`config.mk`:
```
export PLATFORM = asap7
export DESIGN_NAME = center_pwm_deadtime
export DESIGN_NICKNAME = d
export VERILOG_FILES = /design/src/rtl/pwm_pkg.sv /design/src/rtl/deadtime_gen.sv /design/src/rtl/center_pwm_deadtime.sv
export SDC_FILE = /design/constraint.sdc
export NUM_CORES = 1
export LEC_CHECK = 0
export ABC_AREA = 0
export BUFFER_PORTS_ARGS = -buffer_cell BUFx4_ASAP7_75t_R
export CAP_MARGIN = 20
export CORE_MARGIN = 1
export CORE_UTILIZATION = 64
export CORNER = WC
export CTS_BUF_LIST = BUFx4_ASAP7_75t_R
export DETAILED_ROUTE_END_ITERATION = 10
export HOLD_SLACK_MARGIN = 6.0
export PLACE_DENSITY = 0.95
export SYNTH_ARGS = -nofsm -noshare
export SYNTH_HDL_FRONTEND = slang
export SYNTH_HIERARCHICAL = 1
export SYNTH_MINIMUM_KEEP_SIZE = 0
export SYNTH_SLANG_ARGS = --single-unit
```
`constraint.sdc`:
```
# times in ps, capacitances in fF
create_clock -name clk -period 670 [get_ports clk]
set_clock_uncertainty 5 [all_clocks]
set_input_delay 134 -clock clk [delete_from_list [all_inputs] [get_ports clk]]
set_output_delay 134 -clock clk [all_outputs]
set_load 0.5 [all_outputs]
```
`src/rtl/pwm_pkg.sv`:
```
// pwm_pkg
// Shared definitions for the motor-control PWM stages.
//   DT_CNT_W        width of the dead-time down-counter (DEADTIME range 1..255)
//   ST_*            dead-time FSM state encodings
//   dt_state_t      enum built on those encodings, used by deadtime_gen
package pwm_pkg;

    localparam int DT_CNT_W = 8;

    localparam logic [2:0] ST_IDLE    = 3'd0;
    localparam logic [2:0] ST_LO_ON   = 3'd1;
    localparam logic [2:0] ST_DT_RISE = 3'd2;
    localparam logic [2:0] ST_HI_ON   = 3'd3;
    localparam logic [2:0] ST_DT_FALL = 3'd4;

    typedef enum logic [2:0] {
        S_IDLE    = ST_IDLE,
        S_LO_ON   = ST_LO_ON,
        S_DT_RISE = ST_DT_RISE,
        S_HI_ON   = ST_HI_ON,
        S_DT_FALL = ST_DT_FALL
    } dt_state_t;

endpackage

```
`src/rtl/deadtime_gen.sv`:
```
// deadtime_gen
// Turns a registered compare bit into a complementary gate pair with
// dead-time. Both gates are decoded from the state register only.
//   clk, rst   clock, synchronous active-high reset
//   raw        desired polarity (1 = high side)
//   en         enable; low forces IDLE (both gates low) on the next edge
//   hi, lo     high/low side gates
//   state_dbg  current FSM state
module deadtime_gen
    import pwm_pkg::*;
#(
    parameter int DEADTIME = 4
) (
    input  logic       clk,
    input  logic       rst,
    input  logic       raw,
    input  logic       en,
    output logic       hi,
    output logic       lo,
    output logic [2:0] state_dbg
);

    localparam logic [DT_CNT_W-1:0] DT_LOAD = DT_CNT_W'(DEADTIME - 1);

    dt_state_t           state, state_nx;
    logic [DT_CNT_W-1:0] dt_cnt, dt_cnt_nx;

    always_ff @(posedge clk) begin
        if (rst) begin
            state  <= S_IDLE;
            dt_cnt <= '0;
        end else begin
            state  <= state_nx;
            dt_cnt <= dt_cnt_nx;
        end
    end

    // A reversal during a dead-time window returns straight to the gate
    // that was on before it, so short raw glitches never reach the
    // opposite gate.
    always_comb begin
        state_nx  = state;
        dt_cnt_nx = dt_cnt;
        if (!en) begin
            state_nx = S_IDLE;
        end else begin
            case (state)
                S_IDLE: begin
                    state_nx  = raw ? S_DT_RISE : S_DT_FALL;
                    dt_cnt_nx = DT_LOAD;
                end
                S_LO_ON: begin
                    if (raw) begin
                        state_nx  = S_DT_RISE;
                        dt_cnt_nx = DT_LOAD;
                    end
                end
                S_DT_RISE: begin
                    if (!raw)              state_nx  = S_LO_ON;
                    else if (dt_cnt == '0) state_nx  = S_HI_ON;
                    else                   dt_cnt_nx = dt_cnt - 1'b1;
                end
                S_HI_ON: begin
                    if (!raw) begin
                        state_nx  = S_DT_FALL;
                        dt_cnt_nx = DT_LOAD;
                    end
                end
                S_DT_FALL: begin
                    if (raw)               state_nx  = S_HI_ON;
                    else if (dt_cnt == '0) state_nx  = S_LO_ON;
                    else                   dt_cnt_nx = dt_cnt - 1'b1;
                end
                default: state_nx = S_IDLE;
            endcase
        end
    end

    assign hi        = (state == S_HI_ON);
    assign lo        = (state == S_LO_ON);
    assign state_dbg = state;

endmodule

```
`src/rtl/center_pwm_deadtime.sv`:
```
// center_pwm_deadtime
// Center-aligned complementary PWM with dead-time, driven by an external
// triangular carrier. Duty updates go through a shadow register and only
// take effect at the carrier valley.
//   clk, rst      clock, synchronous active-high reset
//   carrier       triangular carrier 0 -> 2^WIDTH-1 -> 0
//   en            output enable (low forces both gates low)
//   duty          requested compare value
//   duty_valid    duty is presented this cycle
//   duty_ready    shadow register can accept a value
//   pwm_hi        high-side gate (registered)
//   pwm_lo        low-side gate (registered)
//   period_start  one-cycle pulse after a new duty becomes active
//   dbg_state     dead-time FSM state
module center_pwm_deadtime
    import pwm_pkg::*;
#(
    parameter int WIDTH    = 8,
    parameter int DEADTIME = 4   // legal range 1..255
) (
    input  logic             clk,
    input  logic             rst,
    input  logic [WIDTH-1:0] carrier,
    input  logic             en,
    input  logic [WIDTH-1:0] duty,
    input  logic             duty_valid,
    output logic             duty_ready,
    output logic             pwm_hi,
    output logic             pwm_lo,
    output logic             period_start,
    output logic [2:0]       dbg_state
);

    logic [WIDTH-1:0] active_duty;
    logic [WIDTH-1:0] pend_duty;
    logic             pend_full;
    logic             raw_q;
    logic             valley_load;

    // Handshake: a transfer happens at a rising edge where duty_valid and
    // duty_ready are both high. duty_ready depends only on pend_full, never
    // on duty_valid; a value offered while the shadow is full is simply
    // held off until the valley has drained it.
    assign duty_ready  = !pend_full;
    assign valley_load = (carrier == '0) && pend_full;

    always_ff @(posedge clk) begin
        if (rst) begin
            active_duty  <= '0;
            pend_duty    <= '0;
            pend_full    <= 1'b0;
            raw_q        <= 1'b0;
            period_start <= 1'b0;
        end else begin
            // Uses the duty active before this edge; a valley load shows up
            // in raw_q from the following edge.
            raw_q        <= (carrier < active_duty);
            period_start <= valley_load;
            // valley_load needs pend_full and a transfer needs !pend_full,
            // so the two branches never compete.
            if (valley_load) begin
                active_duty <= pend_duty;
                pend_full   <= 1'b0;
            end else if (duty_valid && duty_ready) begin
                pend_duty <= duty;
                pend_full <= 1'b1;
            end
        end
    end

    deadtime_gen #(
        .DEADTIME (DEADTIME)
    ) u_deadtime_gen (
        .clk       (clk),
        .rst       (rst),
        .raw       (raw_q),
        .en        (en),
        .hi        (pwm_hi),
        .lo        (pwm_lo),
        .state_dbg (dbg_state)
    );

endmodule
```
======== After elaboration in Yosys (flattened, before gate mapping) ========
Index checks and enable logic that the tools add are counted.
word-level totals
  memory bits (read-only) ................. 0
  word-level logic and storage cells ...... 47
  memories kept ........................... 0
  flip-flop bits (word level) ............. 30
  bits in latches ......................... 0
  output and inout bits ................... 7
  RAM bits ................................ 0
operators by class
  equal/unequal tests ..................... 10
  reduce and logical (&&, ||, !) cells .... 12
  multipliers ............................. 0
  multiplexer cells ....................... 14
  $add $sub $neg .......................... 1
  bitwise gates (word level) .............. 2
  magnitude comparators ................... 1
  shift operators ......................... 0
  divide/modulo/power cells ............... 0
operator list
  kind                                                   count
  2-to-1 mux 8 bit                                       5
  case mux 8 bit (5 select lines)                        1
  2-to-1 mux 3 bit                                       7
  logical NOT 8 bit                                      2
  case mux 3 bit (5 select lines)                        1
  < comparator 8 bit                                     1
  subtractor 8 x 1 -> 8 bit, second input constant       1
  equality test 3 x 2 -> 1 bit, second input constant    2
  inequality test 2 bit, second input constant           3
  inequality test 3 x 2 -> 1 bit, second input constant  2
  AND reduction 6 bit                                    1
  nonzero test 5 bit                                     1
  AND reduction 4 bit                                    1
  OR reduction 2 bit                                     2
  equality test 3 x 1 -> 1 bit, second input constant    1
  equality test 3 bit, second input constant             1
  logical NOT 3 bit                                      1
  logical AND 1 bit                                      2
  inequality test 2 x 1 -> 1 bit, second input constant  1
  NOT 1 bit                                              2
  AND reduction 2 bit                                    1
  logical NOT 1 bit                                      1

======== Longest topological paths before layout ========
Gate-level depths: netlist of the first run.
  word-level depth ........................ 4
  depth in mapped cells ................... 7
  depth with buffers taken out ............ 6

======== Hierarchy ========
Netlist of the first run, hierarchy kept.
by module, submodules not included
  module               area each (um2)  cells each  times used
  center_pwm_deadtime  12.539           86          1
  deadtime_gen         11.999           98          1

======== Worst setup path before layout of the first run ========
Ideal clock, no wire load.
  path type ............................... input -> register
  start point ............................. input port rst
  end point ............................... register u_deadtime_gen.dt_cnt[2]
  required time ........................... 635.6 ps
  path slack .............................. 282.6 ps
  stages .................................. 5
  data arrival time ....................... 352.9 ps
  buffers on the path ..................... 1
  library setup time ...................... 29.4 ps
  cells stage by stage .................... BUFx2 -> INVx1 -> AND4x1 -> AND5x1 -> AO221x2
RTL lines
  what                  line                       text
  start, declared       center_pwm_deadtime.sv:22  input logic rst,
  end signal, assigned  deadtime_gen.sv:34         dt_cnt <= dt_cnt_nx;
  end, declared         deadtime_gen.sv:26         logic [DT_CNT_W-1:0] dt_cnt, dt_cnt_nx;

======== Worst setup path in the final report of the first run ========
  start point ............................. register u_deadtime_gen.state[0] (netlist: u_deadtime_gen/state_dbg[0])
  end point ............................... output port pwm_hi
between the ends
  cells in the longest elaborated chain, start to end .. 1
RTL lines
  what                          line                       text
  start, declared               deadtime_gen.sv:25         dt_state_t state, state_nx;
  start signal, assigned        deadtime_gen.sv:33         state <= state_nx;
  equality test 3 x 2 -> 1 bit  deadtime_gen.sv:79         assign hi = (state == S_HI_ON);
  end, declared                 center_pwm_deadtime.sv:28  output logic pwm_hi,
No other way between the ends.

==> summary.txt, run 1 <==
Status
  • Status: complete, no violations

Critical path
  • CP Launch Type: register
  • Req. time, crit path: 531 ps
  • Largest delay share family, worst path: flip-flops
  • Slowest-stage cell, CP: DFFHQNx1
  • Buf/Inv on CP: 2
  • Crit path DAT: 361 ps
  • Max Fanout on Critical Path: 11
  • Worst path cell trace: INVx1 -> AND3x1 -> BUFx4
  • CP peak stage delay: 137 ps
  • CP Capture Type: primary output
  • Kind of critical path: register to primary output

Detailed routing
  • M3 WL: 206 um
  • Average wire per standard cell: 1.79 um
  • Residual DRC: 0
  • Vias: 1691
  • WL final: 428 um
  • Vias per std cell: 7.08
  • First-pass detailed-route iteration total: 2
  • WL M2: 155 um
  • Wire length on M4: 46 um
  • Antenna-violating nets left: 0
  • DR iter-0 viols: 16

Placement
  • Pre-CTS setup slack: 221 ps
  • Placement Cell Area: 26.5 sq um
  • Detailed Place HPWL: 332 um
  • Placed Instances: 232
  • I/O Buffers: 26
  • Placer Congestion: 0.568

Run
  • # Max-Cap Violations: 0

Logic synthesis
  • Mapped Area: 24.5 sq um
  • Async SR Flop Fraction: 0%
  • Post-synthesis sequential area ratio: 35.7%
  • Avg Cell Area, Syn: 0.133 sq um
  • Most common cell in the netlist: DFFHQNx1
  • Synthesized netlist cell count: 184
  • Distinct cells, synth: 36
  • Syn Nets: 204
  • Synth top area share: 35.7%
  • #FFs+latches synth: 30
  • Leading area contributor after synthesis: DFFHQNx1
  • Top cells by area, synth: DFFHQNx1 36%, OAI22x1 5.3%, OA211x2 5.2%, BUFx2 4.5%, AND2x2 4.3%
  • Main flop type after synthesis: DFFHQNx1
  • Top cells by count, synth: 30 x DFFHQNx1, 15 x BUFx2, 15 x INVx1
  • Synth Warn #: 33

Cells and area
  • Finished Cell Area: 27.2 sq um
  • Fill cells: 180
  • Core Util, Final: 74.3%
  • Area grow syn2layout: 10.8%
  • Post-Layout Cell Count: 239
  • Antenna Cells: 0
  • Share of layout cells above drive strength 1: 37.4%
  • # nets final: 215

CTS
  • Hold-fix buffers, CTS: 0
  • CTS resizes: 0
  • Post-CTS setup buffer count: 0
  • CTS clock-pin slew for the worst setup and hold paths: 30 ps
  • H-tree depth: 2
  • CTS tree: done
  • Sink Count: 30
  • Clock tree buffer depth: 2
  • Skew-Pair Late Insertion Delay: 77 ps
  • CTS Buf Count: 5
  • CTS Root Cell: BUFx4

Timing
  • Final Hold Slack: 74.2 ps
  • Final setup margin: 170 ps
  • Max Clock Freq: 2.00 GHz
  • Setup violators final: 0
  • Setup TNS: 0 ps
  • Final period util: 74.6%
  • Tmin final: 500 ps
  • RSZ-0062 raised after global routing: no
  • Slew @ Worst Pin: 199 ps
  • Pins Over Slew Limit: 0
  • Fin. Hold Viols: 0
  • Max transition margin: 37.8%

GRT
  • M3 Use GR: 16.5%
  • GR peak layer: M2
  • GR Util M4: 3.32%
  • Vias in the first global route: 1639
  • Largest net degree at the start of global routing: 17
  • GRT overflow: 0
  • First-pass GRT wire length: 724 um
  • M2 usage: 18.0%
  • GRT Total Usage: 8.37%

Pwr
  • Maximum vdd ir drop: 1260 uV
  • Leakage: 321 nW
  • Total Power: 0.0913 mW
  • Pwr per Cell Area: 3360 nW/um^2

Die
  • Die width: 8.19 um
  • Die Footprint: 67.1 sq um
  • Core Region: 36.6 sq um
  • Site row count: 22
  • Die Y: 8.19 um
  • # IOs: 27
  • Initial core utilization: 67.1%

Worst hold path
  • Tightest Hold Check Type: register to register
-- cell type report --
type / instances / area, sq um / area share, %
multi-input combinational: 116 / 13.1 / 48.3
sequential: 30 / 8.75 / 32.2
timing repair buffer: 26 / 2.65 / 9.76
tap: 44 / 1.28 / 4.72
inverter: 16 / 0.714 / 2.63
clock buffer: 5 / 0.510 / 1.88
clock inverter: 2 / 0.131 / 0.483
-- registers in the layout (all words and copies together), names as in the netlist --
signal                    flops
active_duty                   8
pend_duty                     8
pend_full                     1
period_start                  1
raw_q                         1
u_deadtime_gen/dt_cnt         8
u_deadtime_gen/state_dbg      3
-- cell usage in the layout, fill, tap and decap left out, types with 2 or more instances in the layout --
cell type / netlist / layout
AO21x1: 4 / 4
OAI21x1: 4 / 4
OAI22x1: 9 / 9
XOR2x2: 2 / 2
BUFx4: 0 / 31
AOI221x1: 2 / 2
NAND2x1: 11 / 11
OA21x2: 2 / 2
INVx1: 15 / 15
INVx2: 1 / 2
OR5x1: 2 / 2
OR4x1: 5 / 5
OA211x2: 11 / 11
NAND2x2: 2 / 2
AND2x2: 12 / 12
AND3x1: 10 / 10
XNOR2x2: 4 / 4
OR3x1: 5 / 5
DFFHQNx1: 30 / 30
AOI21x1: 3 / 3
AO32x1: 4 / 4
NOR2x1: 9 / 9
AND4x1: 4 / 4
-- path summary, 6_finish.rpt --
check	from	end	slack [ps]	depth (start not counted)
worst max-delay path	u_deadtime_gen/state_dbg[0]$_SDFFE_PP0P_	pwm_hi	170	3
worst min-delay path	pend_duty[6]$_SDFFE_PP0P_	active_duty[6]$_SDFFE_PP0P_	74	1
worst max register to register	u_deadtime_gen/state_dbg[0]$_SDFFE_PP0P_	u_deadtime_gen/dt_cnt[2]$_SDFFE_PP0P_	262	5
worst min register to register	pend_duty[6]$_SDFFE_PP0P_	active_duty[6]$_SDFFE_PP0P_	74	1
-- logic make-up after synthesis --
family / count (synthesis) / synth area share [%]
xor gates and xnor gates: 6 / 3.92
adders and majority gates: 1 / 0.535
AOI/OAI and AO/OA: 45 / 23.8
buffers and inverters: 38 / 10.8
DFF: 30 / 35.7
and+or+nand+nor: 64 / 25.3
-- power breakdown --
part,internal (mW),total (mW),switching (mW)
sequential,0.0440,0.0465,0.00246
clock,0.0113,0.0249,0.0136
combinational,0.0102,0.0199,0.00944
-- layer usage --
| metal | vias to the layer above | part of all wire (%) |
|---|---|---|
| M1 | 665 | - |
| M2 | 882 | 36 |
| M3 | 119 | 48 |
| M4 | 25 | 11 |
| M5 | 0 | 4.4 |
| M6 | 0 | 0 |
| M7 | - | 0 |
-- worst reg2reg max path, stage delays in order (launching register included) --
cell and delay [ps]:
DFFHQNx1 137, OR3x1 72, OAI21x1 19, AO22x2 60
AND5x1 66, AO221x2 33
(Power assumes the default switching activity.)
==> run 2: changes to the inputs <==
- ABC_AREA: 0 -> 1
- CORE_UTILIZATION: 64 -> 60
- PLACE_DENSITY: 0.95 -> 0.92
- clock period: 670 -> 470 ps (I/O delays scaled with it)
==> summary.txt, run 2 <==
Logic synthesis
  • Avg Cell Area, Syn: 0.121 sq um
  • Top cells by area, synth: DFFHQNx1 29%, NAND2x1 10%, AOI21x1 9.3%, OAI21x1 9.3%, NOR2x1 6.9%
  • Distinct cells, synth: 30
  • Async SR Flop Fraction: 0%
  • Syn Nets: 270
  • Top cells by count, synth: 36 x NAND2x1, 34 x INVx1, 30 x DFFHQNx1
  • Synth Warn #: 33
  • Most common cell in the netlist: NAND2x1
  • Mapped Area: 30.3 sq um
  • Main flop type after synthesis: DFFHQNx1
  • Post-synthesis sequential area ratio: 28.9%
  • #FFs+latches synth: 30
  • Synthesized netlist cell count: 250
  • Leading area contributor after synthesis: DFFHQNx1
  • Synth top area share: 28.9%

Critical path
  • Setup slack, reg-to-reg: 50 ps
  • Req. time, crit path: 519 ps
  • Crit path DAT: 468 ps
  • FF-to-FF Start: u_deadtime_gen/state_dbg[2]$_SDFFE_PP0P_
  • Most used cell, CP: NOR2x2
  • Worst path cell trace: INVx6 -> AO21x2 -> NAND2x2 -> NOR2x2 -> NOR2x2 -> NAND2x1 -> AOI21x1
  • Max Fanout on Critical Path: 8
  • Reg-to-reg endpoint: u_deadtime_gen/dt_cnt[4]$_SDFFE_PP0P_
  • CP Launch Type: register
  • Buf/Inv on CP: 1
  • Largest delay share family, worst path: simple AND/OR/NAND/NOR gates
  • CP peak stage delay: 122 ps
  • FF-to-FF path depth: 7
  • CP Capture Type: register
  • Slowest-stage cell, CP: DFFHQNx1
  • Kind of critical path: register to register

Detailed routing
  • Residual DRC: 0
  • DR iter-0 viols: 38
  • Vias per std cell: 5.98
  • First-pass detailed-route iteration total: 4
  • Average wire per standard cell: 1.41 um
  • WL final: 454 um
  • Vias: 1925
  • Antenna-violating nets left: 0

Pwr
  • Logic gate share of total power: 33.2%
  • Clk pwr share: 23.7%
  • Total Power: 0.161 mW
  • P_sw: 0.0578 mW
  • Seq pwr share: 43.1%
  • Maximum vdd ir drop: 1620 uV
  • Leakage: 386 nW
  • Pwr per Cell Area: 4750 nW/um^2
  • Internal: 0.102 mW
  • Switching share of power: 36.0%

Timing
  • Max transition margin: 57.5%
  • Max Clock Freq: 2.38 GHz
  • RSZ-0062 raised after global routing: no
  • Setup TNS: 0 ps
  • Setup violators final: 0
  • Final period util: 89.3%
  • Slew @ Worst Pin: 136 ps
  • Tmin final: 420 ps
  • Pins Over Slew Limit: 0
  • Fin. Hold Viols: 0

Cells and area
  • # nets final: 289
  • Top flop regs: active_duty: 8 flops, pend_duty: 8 flops, u_deadtime_gen/dt_cnt: 8 flops
  • Commonest non-fill, non-tap cells in the layout: 36 x NAND2x1, 34 x INVx1, 31 x BUFx4
  • Commonest non-fill, non-tap cell in the layout: NAND2x1
  • Antenna Cells: 0
  • Area grow syn2layout: 11.9%
  • Share of layout cells above drive strength 1: 29.6%

Die
  • Core Region: 49.7 sq um
  • Die width: 9.10 um
  • Initial core utilization: 60.9%
  • Die Footprint: 82.8 sq um
  • Die Y: 9.10 um
  • Site row count: 26
  • # IOs: 27

Placement
  • Placer Congestion: 0.555
  • I/O Buffers: 26
  • Detailed Place HPWL: 371 um

CTS
  • Clock tree buffer depth: 2
  • Skew-Pair Late Insertion Delay: 77 ps
  • CTS Root Cell: BUFx4
  • CTS clock-pin slew for the worst setup and hold paths: 32 ps
  • Hold-fix buffers, CTS: 0
  • Post-CTS setup buffer count: 0
  • H-tree depth: 2
  • Sink Count: 30
  • CTS resizes: 0
  • CTS tree: done
  • CTS Buf Count: 5

Worst hold path
  • Hold Path Sink: active_duty[1]$_SDFFE_PP0P_
  • Critical hold path startpoint: rst
  • Hold path depth: 2
  • Tightest Hold Check Type: input port to register

Status
  • Status: complete, no violations

Run
  • # Max-Cap Violations: 0

GRT
  • First-pass GRT wire length: 774 um
  • Largest net degree at the start of global routing: 21
  • Vias in the first global route: 1860
  • GRT overflow: 0
  • GRT Total Usage: 7.51%
[run 2: cell count changes after synthesis, moves of 10 or more]
cell     previous run  this run
AOI21x1             3        24
INVx1              15        34
NAND2x1            11        36
NAND3x1             1        11
NOR2x1              9        24
OAI21x1             4        24
[run 2: cell families after synthesis]
logic type | after synthesis | synth area share [%]
AOI/OAI and AO/OA | 67 | 25.8
xor gates and xnor gates | 4 | 2.12
buffers and inverters | 54 | 10.9
adders and majority gates | 1 | 0.434
and+or+nand+nor | 94 | 31.8
DFF | 30 | 28.9
[run 2: worst max-delay path by stage]
stage                                             startpoint                               endpoint  slack (ps)  cells after the start
finish              u_deadtime_gen/state_dbg[2]$_SDFFE_PP0P_  u_deadtime_gen/dt_cnt[4]$_SDFFE_PP0P_          50                      7
global route        u_deadtime_gen/state_dbg[0]$_SDFFE_PP0P_                                 pwm_lo          39                      4
CTS                 u_deadtime_gen/state_dbg[0]$_SDFFE_PP0P_                                 pwm_lo          49                      4
detailed placement  u_deadtime_gen/state_dbg[2]$_SDFFE_PP0P_  u_deadtime_gen/dt_cnt[5]$_SDFFE_PP0P_          56                      7
global placement    u_deadtime_gen/state_dbg[2]$_SDFFE_PP0P_  u_deadtime_gen/dt_cnt[5]$_SDFFE_PP0P_          64                      7
floorplan           u_deadtime_gen/state_dbg[2]$_SDFFE_PP0P_  u_deadtime_gen/dt_cnt[0]$_SDFFE_PP0P_          78                      7
[run 2: layer usage]
metal	routed length, um	global-route usage, %
M7	0	0
M6	0	0
M5	14	2.26
M4	32	3.19
M3	230	15.0
M2	177	16.0
[run 2: cell type report]
cell class | instances | area (sq um)
Fill cell | 275 | 15.8
Sequential cell | 30 | 8.75
Multi-Input combinational cell | 166 | 18.2
Tap cell | 52 | 1.52
Timing Repair Buffer | 27 | 2.73
Clock buffer | 5 | 0.510
Clock inverter | 3 | 0.204
Inverter | 39 | 1.94
[run 2: metrics by stage]
step	hold slack, ps	area [sq um]	setup WS [ps]	util (%)	cells
2_1_floorplan	92.7	30.3	78.3	-	250
3_3_place_gp	94.7	33.1	63.8	66.7	314
3_5_place_dp	97.5	33.1	56.5	66.7	314
4_1_cts	65.9	33.9	49.4	68.2	322
5_1_grt	65.8	33.9	39.4	68.2	322
6_report	67.0	33.9	50.5	68.2	322
[run 2: power by group through the flow]
stage | sequential, mW | combinational (mW) | clock (mW)
global placement | 0.0713 | 0.0526 | 0
detailed placement | 0.0715 | 0.0533 | 0
CTS | 0.0692 | 0.0536 | 0.0384
global route | 0.0694 | 0.0560 | 0.0407
finish | 0.0692 | 0.0534 | 0.0380
floorplan | 0.0708 | 0.0463 | 0
==> run 3: changes to the inputs <==
- PLACE_DENSITY: 0.92 -> 0.83
- clock period: 470 -> 438 ps (I/O delays scaled with it)
==> summary.txt, run 3 (same netlist as run 2, synthesis figures left out) <==
Critical path
  • Setup slack, reg-to-reg: 22 ps
  • FF-to-FF path depth: 8
  • Reg-to-reg endpoint: u_deadtime_gen/dt_cnt[0]$_SDFFE_PP0P_
  • CP Launch Type: register
  • Req. time, crit path: 487 ps
  • Crit path to: u_deadtime_gen/dt_cnt[0]$_SDFFE_PP0P_
  • Max Fanout on Critical Path: 9
  • Kind of critical path: register to register
  • FF-to-FF Start: u_deadtime_gen/state_dbg[0]$_SDFFE_PP0P_
  • Crit path DAT: 465 ps
  • CP Capture Type: register
  • Crit path launch: u_deadtime_gen/state_dbg[0]$_SDFFE_PP0P_

Placement
  • I/O Buffers: 26
  • Detailed Place HPWL: 335 um
  • Placed Instances: 315
  • Placement Cell Area: 33.2 sq um
  • Pre-CTS setup slack: 30.4 ps
  • Placer Congestion: 0.564

Worst hold path
  • Critical hold path startpoint: rst
  • Hold path depth: 2
  • Tightest Hold Check Type: input port to register

Status
  • Status: complete, no violations

Detailed routing
  • DR iter-0 viols: 19
  • WL final: 431 um
  • Average wire per standard cell: 1.33 um
  • Residual DRC: 0
  • Vias: 1927
  • Antenna-violating nets left: 0
  • Vias per std cell: 5.97
  • First-pass detailed-route iteration total: 2

CTS
  • CTS Root Cell: BUFx4
  • Sink Count: 30
  • CTS resizes: 0
  • Skew-Pair Late Insertion Delay: 78 ps
  • Clock tree buffer depth: 2
  • Post-CTS setup buffer count: 0
  • Hold-fix buffers, CTS: 0
  • CTS clock-pin slew for the worst setup and hold paths: 31 ps
  • H-tree depth: 2
  • CTS tree: done
  • CTS Buf Count: 5

Cells and area
  • Share of layout cells above drive strength 1: 29.9%
  • Fill cells: 270
  • Top flop regs: active_duty: 8 flops, pend_duty: 8 flops, u_deadtime_gen/dt_cnt: 8 flops
  • Antenna Cells: 0
  • Commonest non-fill, non-tap cell in the layout: NAND2x1
  • Post-Layout Cell Count: 323
  • Finished Cell Area: 33.9 sq um
  • Area grow syn2layout: 12.1%
  • Core Util, Final: 68.3%
  • Commonest non-fill, non-tap cells in the layout: 36 x NAND2x1, 34 x INVx1, 31 x BUFx4
  • # nets final: 290

Timing
  • Slew @ Worst Pin: 138 ps
  • RSZ-0062 raised after global routing: no
  • Fin. Hold Viols: 0
  • Setup TNS: 0 ps
  • Final setup margin: 21.7 ps
  • Tmin final: 416 ps
  • Max transition margin: 56.9%
  • Final period util: 95.0%
  • Final Hold Slack: 60.6 ps
  • Max Clock Freq: 2.40 GHz
  • Setup violators final: 0
  • Pins Over Slew Limit: 0

GRT
  • M2 usage: 16.8%
  • Vias in the first global route: 1841
  • GRT Total Usage: 7.22%
  • Largest net degree at the start of global routing: 21
  • GR peak layer: M2
  • M3 Use GR: 12.9%
  • GRT overflow: 0
  • First-pass GRT wire length: 751 um
  • GR Util M4: 3.34%

Run
  • # Max-Cap Violations: 0

Die
  • Die Footprint: 82.8 sq um
  • # IOs: 27
  • Initial core utilization: 60.9%
  • Site row count: 26
  • Core Region: 49.7 sq um
  • Die width: 9.10 um
  • Die Y: 9.10 um

Pwr
  • Leakage: 387 nW
  • Maximum vdd ir drop: 1380 uV
  • Pwr per Cell Area: 5100 nW/um^2
  • Total Power: 0.173 mW
==> run 3: cell types whose count changed in the layout (fill, tap and decap cells not counted) <==
cell / delta
BUFx2: +1
INVx3: +1
INVx4: -1
==> run 3: area by class of cell <==
| cell class | count | area, sq um | area share [%] |
|---|---|---|---|
| Timing Repair Buffer | 28 | 2.80 | 8.25 |
| Tap cell | 52 | 1.52 | 4.47 |
| Multi-Input combinational cell | 166 | 18.2 | 53.7 |
| Clock buffer | 5 | 0.510 | 1.50 |
| Sequential cell | 30 | 8.75 | 25.8 |
| Clock inverter | 3 | 0.190 | 0.559 |
| Inverter | 39 | 1.94 | 5.72 |
==> run 3: worst min path at each step <==
stage                                            endpoint  slack (ps)
floorplan                     active_duty[0]$_SDFFE_PP0P_          93
global placement              active_duty[0]$_SDFFE_PP0P_          95
detailed placement            active_duty[0]$_SDFFE_PP0P_          96
CTS                 u_deadtime_gen/dt_cnt[5]$_SDFFE_PP0P_          59
global route                    pend_duty[5]$_SDFFE_PP0P_          57
finish              u_deadtime_gen/dt_cnt[5]$_SDFFE_PP0P_          61
==> run 3: worst max-delay path, cell delays in order (launching register included) <==
cell,delay [ps]
DFFHQNx1,122
NOR2x1,42
INVx1,29
OAI21x1,25
NAND2x2,35
NAND2x2,37
NOR2x2,47
NAND2x1,26
AOI21x1,20
==> run 3: where the power goes <==
part / switching [mW] / total, mW / internal, mW / leakage [nW]
Sequential: 0.00478 / 0.0744 / 0.0696 / 79.5
Combinational: 0.0343 / 0.0578 / 0.0231 / 297
Clock: 0.0230 / 0.0408 / 0.0178 / 10.7
Total: 0.0622 / 0.173 / 0.110 / 387
==> run 3: metal layers <==
metal  wire (um)  part of all wire [%]
M7             0                     0
M5            15                   3.5
M6             0                     0
M4            37                   8.6
M3           196                    45
M2           182                    42
